==> src/rtl/seg7_scan_driver_pkg.sv <==
// Shared definitions for the 4-digit seven-segment scan driver: segment
// patterns, digit count, BCD type and the leading-zero blanking helper.
package seg7_scan_driver_pkg;

    localparam int NUM_DIGITS = 4;

    typedef logic [3:0] bcd_t;

    // Active-high patterns, bit order {g,f,e,d,c,b,a}
    localparam logic [6:0] SEG_0     = 7'h3F;
    localparam logic [6:0] SEG_1     = 7'h06;
    localparam logic [6:0] SEG_2     = 7'h5B;
    localparam logic [6:0] SEG_3     = 7'h4F;
    localparam logic [6:0] SEG_4     = 7'h66;
    localparam logic [6:0] SEG_5     = 7'h6D;
    localparam logic [6:0] SEG_6     = 7'h7D;
    localparam logic [6:0] SEG_7     = 7'h07;
    localparam logic [6:0] SEG_8     = 7'h7F;
    localparam logic [6:0] SEG_9     = 7'h6F;
    localparam logic [6:0] SEG_DASH  = 7'h40;
    localparam logic [6:0] SEG_BLANK = 7'h00;

    // Blank mask per digit: a digit is blanked only if every more-significant
    // digit is blanked too; digit 0 is never blanked so zero still shows "0".
    function automatic logic [3:0] lz_blank_mask(
        input logic enable,
        input bcd_t d3,
        input bcd_t d2,
        input bcd_t d1
    );
        logic [3:0] mask;
        mask[3] = enable && (d3 == 4'd0);
        mask[2] = mask[3] && (d2 == 4'd0);
        mask[1] = mask[2] && (d1 == 4'd0);
        mask[0] = 1'b0;
        return mask;
    endfunction

endpackage

==> src/rtl/seg7_scan_driver_decode.sv <==
// BCD-to-seven-segment decoder (active-high), with blank override and a dash
// for the non-decimal codes 10..15.
module seg7_decode
    import seg7_scan_driver_pkg::*;
(
    input  bcd_t       code,
    input  logic       blank,
    output logic [6:0] pattern
);

    // Pattern lookup; blank wins over any code
    always_comb begin
        pattern = SEG_BLANK;
        if (blank) begin
            pattern = SEG_BLANK;
        end else begin
            case (code)
                4'd0:    pattern = SEG_0;
                4'd1:    pattern = SEG_1;
                4'd2:    pattern = SEG_2;
                4'd3:    pattern = SEG_3;
                4'd4:    pattern = SEG_4;
                4'd5:    pattern = SEG_5;
                4'd6:    pattern = SEG_6;
                4'd7:    pattern = SEG_7;
                4'd8:    pattern = SEG_8;
                4'd9:    pattern = SEG_9;
                default: pattern = SEG_DASH;
            endcase
        end
    end

endmodule

==> src/rtl/seg7_scan_driver.sv <==
// Time-multiplexed 4-digit seven-segment driver with frame-synchronous double
// buffering, optional leading-zero blanking and selectable output polarity.
module seg7_scan_driver
    import seg7_scan_driver_pkg::*;
#(
    parameter int REFRESH_DIV = 50000,
    parameter bit ACTIVE_LOW  = 1'b1
) (
    input  logic       clk,
    input  logic       rst,
    input  logic [3:0] dig0,
    input  logic [3:0] dig1,
    input  logic [3:0] dig2,
    input  logic [3:0] dig3,
    input  logic [3:0] dp_in,
    input  logic       load,
    input  logic       blank_lz,
    output logic [3:0] an,
    output logic [6:0] seg,
    output logic       dp,
    output logic       frame_done
);

    localparam int CNT_W = (REFRESH_DIV > 1) ? $clog2(REFRESH_DIV) : 1;
    localparam logic [CNT_W-1:0] CNT_MAX = CNT_W'(REFRESH_DIV - 1);

    logic [CNT_W-1:0] cnt_r;
    logic [1:0]       idx_r;
    logic             tick_s;
    logic             boundary_s;

    bcd_t             in_dig_s      [NUM_DIGITS];
    bcd_t             pending_dig_r [NUM_DIGITS];
    bcd_t             active_dig_r  [NUM_DIGITS];
    logic [3:0]       pending_dp_r;
    logic [3:0]       active_dp_r;
    logic             pending_valid_r;

    logic [3:0]       blank_mask_s;
    logic [3:0]       an_onehot_s;
    logic [6:0]       pattern_s;

    logic [3:0]       an_r;
    logic [6:0]       seg_r;
    logic             dp_r;
    logic             frame_done_r;

    assign tick_s     = (cnt_r == CNT_MAX);
    assign boundary_s = tick_s && (idx_r == 2'd3);

    // Gather the digit ports into an indexable array
    always_comb begin
        in_dig_s[0] = dig0;
        in_dig_s[1] = dig1;
        in_dig_s[2] = dig2;
        in_dig_s[3] = dig3;
    end

    // Prescaler and scan index
    always_ff @(posedge clk) begin
        if (rst) begin
            cnt_r <= '0;
            idx_r <= 2'd0;
        end else if (tick_s) begin
            cnt_r <= '0;
            idx_r <= idx_r + 2'd1;
        end else begin
            cnt_r <= cnt_r + CNT_W'(1);
        end
    end

    // Double buffer: loads land in pending, promoted to active only at a frame
    // boundary; a load coinciding with the boundary bypasses straight to active
    always_ff @(posedge clk) begin
        if (rst) begin
            for (int i = 0; i < NUM_DIGITS; i++) begin
                pending_dig_r[i] <= 4'd0;
                active_dig_r[i]  <= 4'd0;
            end
            pending_dp_r    <= 4'b0000;
            active_dp_r     <= 4'b0000;
            pending_valid_r <= 1'b0;
        end else if (load && boundary_s) begin
            for (int i = 0; i < NUM_DIGITS; i++) begin
                active_dig_r[i] <= in_dig_s[i];
            end
            active_dp_r     <= dp_in;
            pending_valid_r <= 1'b0;
        end else if (load) begin
            for (int i = 0; i < NUM_DIGITS; i++) begin
                pending_dig_r[i] <= in_dig_s[i];
            end
            pending_dp_r    <= dp_in;
            pending_valid_r <= 1'b1;
        end else if (boundary_s && pending_valid_r) begin
            for (int i = 0; i < NUM_DIGITS; i++) begin
                active_dig_r[i] <= pending_dig_r[i];
            end
            active_dp_r     <= pending_dp_r;
            pending_valid_r <= 1'b0;
        end else begin
            pending_valid_r <= pending_valid_r;
        end
    end

    // Blanking uses the displayed (active) digits and the live enable
    always_comb begin
        blank_mask_s = lz_blank_mask(blank_lz, active_dig_r[3],
                                     active_dig_r[2], active_dig_r[1]);
        an_onehot_s  = 4'b0001 << idx_r;
    end

    seg7_decode u_decode (
        .code    (active_dig_r[idx_r]),
        .blank   (blank_mask_s[idx_r]),
        .pattern (pattern_s)
    );

    // Output register: polarity applied here so the pins never glitch
    always_ff @(posedge clk) begin
        if (rst) begin
            an_r         <= {4{ACTIVE_LOW}};
            seg_r        <= {7{ACTIVE_LOW}};
            dp_r         <= ACTIVE_LOW;
            frame_done_r <= 1'b0;
        end else begin
            an_r         <= an_onehot_s ^ {4{ACTIVE_LOW}};
            seg_r        <= pattern_s ^ {7{ACTIVE_LOW}};
            dp_r         <= active_dp_r[idx_r] ^ ACTIVE_LOW;
            frame_done_r <= boundary_s;
        end
    end

    assign an         = an_r;
    assign seg        = seg_r;
    assign dp         = dp_r;
    assign frame_done = frame_done_r;

endmodule

==> config.mk <==
export PLATFORM = asap7
export DESIGN_NAME = seg7_scan_driver
export DESIGN_NICKNAME = d
export VERILOG_FILES = /design/src/rtl/seg7_scan_driver_pkg.sv /design/src/rtl/seg7_scan_driver_decode.sv /design/src/rtl/seg7_scan_driver.sv
export SDC_FILE = /design/constraint.sdc
export NUM_CORES = 1
export LEC_CHECK = 0
export BUFFER_PORTS_ARGS = -buffer_cell BUFx2_ASAP7_75t_R
export CORE_MARGIN = 1
export CORE_UTILIZATION = 38
export CORNER = TC
export CTS_CLUSTER_DIAMETER = 10
export DETAILED_ROUTE_END_ITERATION = 12
export GPL_TIMING_DRIVEN = 0
export PLACE_DENSITY = 0.55
export SLEW_MARGIN = 0
export SYNTH_ARGS = -nofsm -noshare
export SYNTH_HDL_FRONTEND = slang
export SYNTH_SLANG_ARGS = --single-unit
==> constraint.sdc <==
# times in ps, capacitances in fF
create_clock -name clk -period 390 [get_ports clk]
set_clock_uncertainty 20 [all_clocks]
set_input_delay 58.5 -clock clk [delete_from_list [all_inputs] [get_ports clk]]
set_output_delay 58.5 -clock clk [all_outputs]
set_load 1 [all_outputs]
==> impl_metrics.py, run 1 <==
metrics = {
    "routing": {
        "m3WireLength_um": 396,
        "dr.pass1.iters": 2,
        "drtIter0Drc": 81,
        "routed_via_density": 6.244,
        "ant_nets": 0,
        "wl_per_cell_um": 1.603,
        "routed_wl_um": 835,
        "drc": 0,
        "wl_m2_um": 364,
        "wl_m4_um": 46,
        "vias": 3253,
    },
    "worst_hold_path": {
        "min_to": "an[3]",
        "min_path_type": "input port to flip-flop",
        "worstHoldPathCells": 2,
        "min-delay-start": "rst",
    },
    "cells_and_area": {
        "multi_input_area_sq_um": 21.99,
        "nFillCells": 639,
        "area_delta_synth_final_pct": 17.90,
        "final_cell_area_sq_um": 56.56,
        "diodes": 0,
        "drive_gt1_frac": 0.3349,
        "fin_nets": 459,
        "seq_area_sq_um": 21.58,
    },
    "synthesis": {
        "synth_top_area_share": 0.4498,
        "synth_top_flop_cell": "DFFHQNx1",
        "syn_nets": 392,
        "syn-cell-area_sq_um": 47.97,
        "yosysWarnings": 1,
        "synth_top_cells_by_area": "DFFHQNx1 45%, NAND2x1 6.6%, AO32x1 5.8%",
        "ys_async_sr_fraction": 0,
        "ys_types": 28,
        "synth.most_common_cell": "DFFHQNx1",
        "yosysSeqAreaShare": 0.4498,
        "synthCells": 368,
        "synth-seq-cells": 74,
        "syn_avg_cell_area_sq_um": 0.1303,
        "synth_area_leader_cell": "DFFHQNx1",
        "synth_common_cells": "74 x DFFHQNx1, 61 x INVx1, 36 x NAND2x1",
    },
    "clocking": {
        "htreeDepth": 3,
        "cts_resized": 0,
        "clock_path_buffers": 2,
        "holdBufCountCts": 20,
        "cts.clk_slew.worst_paths_ps": 25,
        "post_cts.repair.setup_buffers": 0,
        "clockRootBuffer": "BUFx4",
        "worstSkewPairLatency_ps": 65,
        "cts_sinks": 74,
        "tritoncts": "done",
        "cts_buffers": 9,
    },
    "grt": {
        "first_global_vias": 3101,
        "grt_first_pass_wirelength_um": 1389,
        "grt_max_degree": 13,
        "grt_usage": 0.06139,
        "grt-ovfl-total": 0,
    },
    "setup_path": {
        "r2r_start": "cnt_r[0]",
        "ff2ff_setup_slack_ps": 31,
        "reg2reg_depth": 8,
        "worstPathArrival_ps": 392,
        "cp.required_ps": 422,
        "worstSetupPathType": "flip-flop to flip-flop",
        "timing.rr.end": "pending_dig_r[3][1]",
        "worstSetupStartpointType": "flip-flop",
        "path_max_fanout": 10,
        "end_kind": "flip-flop",
    },
    "timing": {
        "max_slew_margin": 0.8015,
        "worst_pin_slew_ps": 63.52,
        "fmax_mhz": 2783,
        "hold_viol": 0,
        "tns_ps": 0,
        "rsz0062_at_grt": "false",
        "slew_violations": 0,
        "fin_crit_ps": 359.3,
        "period_share": 0.9213,
        "setup_viol": 0,
    },
    "floorplanning": {
        "die_w_um": 13.24,
        "start_util": 0.3877,
        "core-area_sq_um": 123.7,
        "dieArea_sq_um": 175.2,
        "placementRows": 41,
        "fp.dieH_um": 13.24,
        "ios": 37,
    },
    "place": {
        "dp_hpwl_um": 619,
        "place_congestion": 0.5269,
        "placed_area_sq_um": 52.98,
        "io_buffers": 36,
    },
    "status": {
        "status": "finished clean",
    },
    "job": {
        "drv_cap": 0,
    },
    "power": {
        "peakVddDrop_uv": 2966,
        "leakagePower_uw": 0.05128,
        "powerDensity_nw_per_um2": 7917,
    },
}
logic make-up (layout without fill, tap and decap cells):
logic type                after synthesis  in the layout  synth area share
and+or+nand+nor                       107            107            0.2030
xor gates and xnor gates                5              5           0.01672
DFF                                    74             74            0.4498
AOI/OAI and AO/OA                     100            100            0.2386
buffers and inverters                  82            153           0.09179
worst max path at each step:
| stage | to | startpoint |
|---|---|---|
| after global placement | pending_dp_r[0] | cnt_r[0] |
| final | pending_dig_r[3][1] | cnt_r[0] |
| after global routing | pending_dig_r[3][2] | cnt_r[0] |
| after CTS | pending_dig_r[3][1] | cnt_r[0] |
| after floorplan | pending_dig_r[0][0] | cnt_r[0] |
| after detailed placement | pending_dig_r[3][1] | cnt_r[0] |
final cells by class:
| type | count | share of cell area |
|---|---|---|
| repair buffers | 56 | 0.07218 |
| multi-input cells | 212 | 0.3888 |
| clock inverters | 2 | 0.002578 |
| well taps | 82 | 0.04228 |
| clock buffers | 13 | 0.03480 |
| flip-flops and latches | 74 | 0.3815 |
| inverters | 61 | 0.04718 |
| plain buffers | 21 | 0.03068 |
flip-flops by register name, summed over array words and instances (netlist names), named ones only:
register         cells
dp                   1
frame_done           1
idx_r                2
pending_dp_r         4
an                   4
cnt_r               16
pending_dig_r       16
active_dig_r        16
pending_valid_r      1
seg                  7
active_dp_r          4
metal layers:
layer  up-vias  track usage  share of wire
M7           -            0              0
M3          93       0.1163           0.47
M5           0      0.02448          0.032
M6           0            0              0
M4          27      0.02586          0.055
M1        1398            -              -
M2        1735       0.1358           0.44
power breakdown:
part	switching (uW)	total, uW	internal, uW
logic	16.8	35.0	18.1
registers	3.49	232	228
clock network	80.1	181	101
total	100	448	347
worst max-delay path, cell delays in order, from the launching register on:
cell      delay (ps)
DFFHQNx1          69
OR4x1             45
BUFx6f            23
OR5x1             56
OR3x1             33
BUFx3             27
OAI21x1           13
BUFx3             29
AO32x1            28
per-stage QoR:
stage,utilization,std cells,hold WS [ps],total power [uW],worst slack [ps]
floorplan,-,368,32.62,263.6,51.51
global placement,0.4282,486,34.22,272.9,32.44
detailed placement,0.4282,486,34.50,273.0,32.89
CTS,0.4571,521,4.890,451.0,32.61
global route,0.4571,521,2.376,459.8,19.90
finish,0.4571,521,6.546,447.7,30.68
placed cells by master, fill, tap and decap left out:
cell type / instances
AND2x2: 6
AND3x1: 12
AND4x1: 6
AND5x1: 1
AO211x2: 1
AO21x1: 17
AO22x1: 3
AO32x1: 24
AOI21x1: 5
BUFx10: 3
BUFx2: 71
BUFx24: 1
BUFx3: 4
BUFx4: 9
BUFx6f: 2
DFFHQNx1: 74
INVx1: 61
INVx3: 2
NAND2x1: 36
NOR2x1: 11
OA211x2: 11
OA21x2: 18
OAI21x1: 8
OAI22x1: 13
OR2x2: 12
OR2x4: 1
OR3x1: 11
OR4x1: 6
OR4x2: 1
OR5x1: 4
XNOR2x2: 2
XOR2x2: 3
(Power assumes the default switching activity.)
==> run 2: changes to the inputs <==
Settings changed: PLACE_DENSITY 0.55 to 0.57.
Clock period 390 ps to 320 ps, I/O delays scaled along.
==> impl_metrics.py, run 2 (synthesis results as in run 1) <==
metrics = {
    "job": {
        "drv_cap": 0,
    },
    "timing": {
        "rsz0062_at_grt": "true",
        "fmax_mhz": 3087,
        "max_slew_margin": 0.7932,
        "setup_viol": 24,
        "worst_pin_slew_ps": 66.16,
        "fin_crit_ps": 323.9,
        "fin_ws_ps": -3.901,
        "tns_ps": -57.14,
        "period_share": 1.012,
        "hold_viol": 0,
        "slew_violations": 0,
    },
    "routing": {
        "m3WireLength_um": 397,
        "vias": 3337,
        "drc": 0,
        "routed_wl_um": 854,
        "dr.pass1.iters": 3,
        "drtIter0Drc": 32,
        "wl_m2_um": 371,
        "wl_per_cell_um": 1.581,
        "wl_m4_um": 52,
        "routed_via_density": 6.180,
        "ant_nets": 0,
    },
    "floorplanning": {
        "placementRows": 41,
        "dieArea_sq_um": 175.2,
        "die_w_um": 13.24,
        "start_util": 0.3877,
        "fp.dieH_um": 13.24,
        "core-area_sq_um": 123.7,
        "ios": 37,
    },
    "setup_path": {
        "path_cells": "OR4x1 -> OR5x1 -> OR3x1 -> BUFx6f -> OAI21x1 -> BUFx3 -> AO32x1",
        "end_kind": "flip-flop",
        "worstSetupPathType": "flip-flop to flip-flop",
        "cp_slowest_stage_delay_ps": 61,
        "cp.required_ps": 351,
        "crit_slowest_cell": "DFFHQNx1",
        "worstPathArrival_ps": 355,
        "path_max_fanout": 5,
        "worstSetupStartpointType": "flip-flop",
    },
    "status": {
        "status": "finished with violations",
        "failed_checks": "setup timing",
    },
    "clocking": {
        "clock_path_buffers": 2,
        "tritoncts": "done",
        "cts_buffers": 9,
        "cts_sinks": 74,
        "worstSkewPairLatency_ps": 64,
        "clockRootBuffer": "BUFx4",
        "cts.clk_slew.worst_paths_ps": 25,
        "htreeDepth": 3,
    },
    "cells_and_area": {
        "diodes": 0,
        "most-common-layout-cells": "78 x BUFx2, 74 x DFFHQNx1, 60 x INVx1, 36 x NAND2x1, 24 x AO32x1",
        "fin_nets": 477,
        "final_cell_area_sq_um": 58.41,
        "layout_commonest_cell": "BUFx2",
        "reg.largest.list": "active_dig_r: 16 flops, cnt_r: 16 flops, pending_dig_r: 16 flops",
        "area_delta_synth_final_pct": 21.76,
        "drive_gt1_frac": 0.3690,
    },
    "worst_hold_path": {
        "min_path_type": "input port to flip-flop",
    },
    "grt": {
        "grt_max_degree": 13,
        "grt_usage": 0.06179,
        "grt_first_pass_wirelength_um": 1402,
        "first_global_vias": 3148,
        "grt-ovfl-total": 0,
    },
    "power": {
        "leakagePower_uw": 0.05470,
        "switching_share": 0.2281,
        "peakVddDrop_uv": 3904,
        "fin_total_pwr_uw": 546.2,
        "p_clk_frac": 0.398,
        "switching_power_uw": 124.6,
        "pwr-share-seq": 0.516,
        "combinationalPowerShare": 0.086,
        "powerDensity_nw_per_um2": 9352,
        "p_int_uw": 421.6,
    },
    "place": {
        "io_buffers": 36,
        "place_ws_ps": -27.25,
        "dp_hpwl_um": 612.3,
        "placed_area_sq_um": 53.10,
        "place_congestion": 0.5275,
    },
}
## run 2: cell count changes in the layout (fill, tap and decap cells not counted)
| cell | delta |
|---|---|
| BUFx3 | +8 |
| NOR2x2 | +2 |
| INVx3 | +1 |
| BUFx6f | +4 |
| BUFx2 | +7 |
| BUFx4f | +1 |
| INVx1 | -1 |
| NOR2x1 | -2 |
| BUFx10 | -1 |
## run 2: layout make-up
type / count / area [sq um]
sequential: 74 / 21.58
buffer: 19 / 1.633
tap: 82 / 2.391
clock buffer: 14 / 1.954
timing repair buffer: 76 / 5.905
clock inverter: 2 / 0.1458
inverter: 61 / 2.697
fill: 633 / 65.33
multi-input combinational: 212 / 22.10
## run 2: power groups by stage
stage | logic, uW | registers [uW] | clock network (uW)
5_1_grt | 49.8 | 282 | 229
2_1_floorplan | 27.9 | 293 | 0
3_3_place_gp | 38.8 | 294 | 0
6_report | 47.0 | 282 | 217
3_5_place_dp | 39.0 | 294 | 0
4_1_cts | 45.6 | 282 | 221
## run 2: what timing repair did
item                                    CTS  global route
cloned                                    2             0
gates resized for setup                   4             4
endpoints found under the hold margin    25             6
endpoints found under the setup margin   46            42
hold buffers                             21             6
pin swaps                                 5             3
setup buffers                             7             4
## run 2: path summary, 6_finish.rpt
path | end | slack (ps) | startpoint | cells after the start
hold / removal | pending_dig_r[0][0] | 4 | dig0[0] | 3
setup reg to reg | pending_dp_r[0] | -4 | cnt_r[2] | 7
setup / recovery | pending_dp_r[0] | -4 | cnt_r[2] | 7
hold reg to reg | active_dig_r[0][1] | 35 | active_dig_r[0][1] | 1
## run 2: layer usage
metal	share of wire	global-route usage	up-vias
M7	0	0	-
M6	0	0	0
M5	0.037	0.02914	0
M4	0.061	0.02271	28
M3	0.46	0.1180	112
M2	0.43	0.1349	1762
M1	-	-	1435
## run 2: stage by stage
step                      utilization  instances  hold WS, ps
after detailed placement       0.4291        486        35.66
after global routing           0.4720        540       0.4391
after global placement         0.4291        486        34.30
after CTS                      0.4655        532        1.016
after floorplan                     -        368        32.62
final                          0.4720        540        3.908
## run 2: worst max-delay path: cells and delay by family, from the launching register on
kind | cells | cell delay [ps]
AOI/OAI and AO/OA | 2 | 38
and+or+nand+nor | 3 | 139
buffers and inverters | 2 | 50
DFF | 1 | 61
==> run 3: changes to the inputs <==
Settings changed: CELL_PAD_IN_SITES_DETAIL_PLACEMENT set to 1, CELL_PAD_IN_SITES_GLOBAL_PLACEMENT set to 1, PLACE_DENSITY 0.57 to 0.69.
==> impl_metrics.py, run 3 (synthesis results as in run 1) <==
metrics = {
    "grt": {
        "grt_first_pass_wirelength_um": 1528,
        "first_global_vias": 3387,
        "grt_usage": 0.06725,
        "grt-ovfl-total": 0,
        "grt_max_degree": 13,
    },
    "place": {
        "place_congestion": 0.5295,
        "dp_hpwl_um": 655.6,
        "placed_area_sq_um": 53.10,
        "io_buffers": 36,
    },
    "routing": {
        "ant_nets": 0,
        "wl_per_cell_um": 1.684,
        "wl_m4_um": 50,
        "vias": 3331,
        "routed_via_density": 6.191,
        "drtIter0Drc": 45,
        "m3WireLength_um": 451,
        "dr.pass1.iters": 2,
        "drc": 0,
        "routed_wl_um": 906,
        "wl_m2_um": 376,
    },
    "power": {
        "powerDensity_nw_per_um2": 9095,
        "peakVddDrop_uv": 4399,
        "leakagePower_uw": 0.05449,
    },
    "timing": {
        "worst_pin_slew_ps": 66.17,
        "period_share": 1.015,
        "fin_ws_ps": -4.880,
        "slew_violations": 0,
        "setup_viol": 22,
        "tns_ps": -65.08,
        "fin_crit_ps": 324.9,
        "fmax_mhz": 3078,
        "hold_viol": 0,
        "max_slew_margin": 0.7932,
        "rsz0062_at_grt": "true",
    },
    "setup_path": {
        "end_kind": "flip-flop",
        "worstSetupStartpointType": "flip-flop",
        "ff2ff_setup_slack_ps": -5,
        "reg2reg_depth": 7,
        "path_max_fanout": 3,
        "r2r_start": "cnt_r[3]",
        "worstSetupPathType": "flip-flop to flip-flop",
        "worstPathArrival_ps": 357,
        "critPathLaunch": "cnt_r[3]",
        "cp.required_ps": 352,
        "endpoint": "cnt_r[15]",
        "timing.rr.end": "cnt_r[15]",
    },
    "cells_and_area": {
        "fin_util": 0.4697,
        "area_delta_synth_final_pct": 21.16,
        "diodes": 0,
        "layout_commonest_cell": "DFFHQNx1",
        "fin_nets": 475,
        "drive_gt1_frac": 0.3662,
        "final_cell_area_sq_um": 58.12,
        "nFillCells": 815,
        "reg.largest.list": "active_dig_r: 16 flops, cnt_r: 16 flops, pending_dig_r: 16 flops",
        "most-common-layout-cells": "74 x DFFHQNx1, 72 x BUFx2, 60 x INVx1, 36 x NAND2x1, 24 x AO32x1",
    },
    "clocking": {
        "clockRootBuffer": "BUFx4",
        "cts_sinks": 74,
        "cts_buffers": 9,
        "tritoncts": "done",
        "clock_path_buffers": 2,
        "htreeDepth": 3,
        "worstSkewPairLatency_ps": 64,
        "cts.clk_slew.worst_paths_ps": 25,
    },
    "status": {
        "failed_checks": "setup timing",
        "status": "finished with violations",
    },
    "floorplanning": {
        "dieArea_sq_um": 175.2,
        "start_util": 0.3877,
        "fp.dieH_um": 13.24,
        "placementRows": 41,
        "die_w_um": 13.24,
        "ios": 37,
        "core-area_sq_um": 123.7,
    },
    "job": {
        "drv_cap": 0,
    },
    "worst_hold_path": {
        "min_path_type": "input port to flip-flop",
    },
}
[run 3: layout make-up]
type                    count  area (sq um)  share of cell area
clock inverters             2        0.1750            0.003011
well taps                  82         2.391             0.04114
multi-input cells         212         22.06              0.3796
inverters                  61         2.683             0.04616
clock buffers              14         1.720             0.02960
repair buffers             74         5.876              0.1011
flip-flops and latches     74         21.58              0.3713
plain buffers              19         1.633             0.02810
[run 3: worst min path at each step]
stage	start	to	slack, ps	depth (start not counted)
detailed placement	active_dig_r[0][0]	active_dig_r[0][0]	36	1
global route	dig3[1]	pending_dig_r[3][1]	0.5	3
floorplan	active_dig_r[0][0]	active_dig_r[0][0]	33	1
CTS	dig3[1]	pending_dig_r[3][1]	2	3
global placement	active_dig_r[0][0]	active_dig_r[0][0]	36	1
finish	dig3[1]	pending_dig_r[3][1]	4	3
[run 3: routing by layer]
metal,part of all wire,GRT usage
M7,0,0
M6,0,0
M5,0.031,0.02214
M4,0.055,0.02631
M3,0.50,0.1370
M2,0.42,0.1436
[run 3: timing repair]
action,4_1_cts,5_1_grt
pin swaps,5,5
gates resized for setup,1,5
setup endpoints to repair,45,32
hold buffers,21,0
hold endpoints to repair,22,0
setup buffers,11,4
gates cloned,1,1
[run 3: through the flow]
step / setup slack, ps / hold WS (ps) / instances / total power [uW]
floorplan: -8.636 / 32.62 / 368 / 321.2
global placement: -28.08 / 35.65 / 486 / 332.5
detailed placement: -29.26 / 35.57 / 486 / 333.1
CTS: -8.691 / 1.912 / 535 / 530.5
global route: -13.50 / 0.4726 / 538 / 543.9
finish: -4.880 / 4.277 / 538 / 528.6
[run 3: where the power goes]
part / leakage (uW) / switching [uW] / internal, uW
Clock: 0.00240 / 98.0 / 101
Sequential: 0.0164 / 3.62 / 278
Combinational: 0.0357 / 22.5 / 24.9
Total: 0.0545 / 124 / 404
[run 3: critical path, stage by stage, from the launching register on]
cell	delay, ps
DFFHQNx1	59
OR4x1	46
BUFx3	22
BUFx6f	16
OR4x2	47
OR5x1	46
XOR2x2	37
AND2x2	19
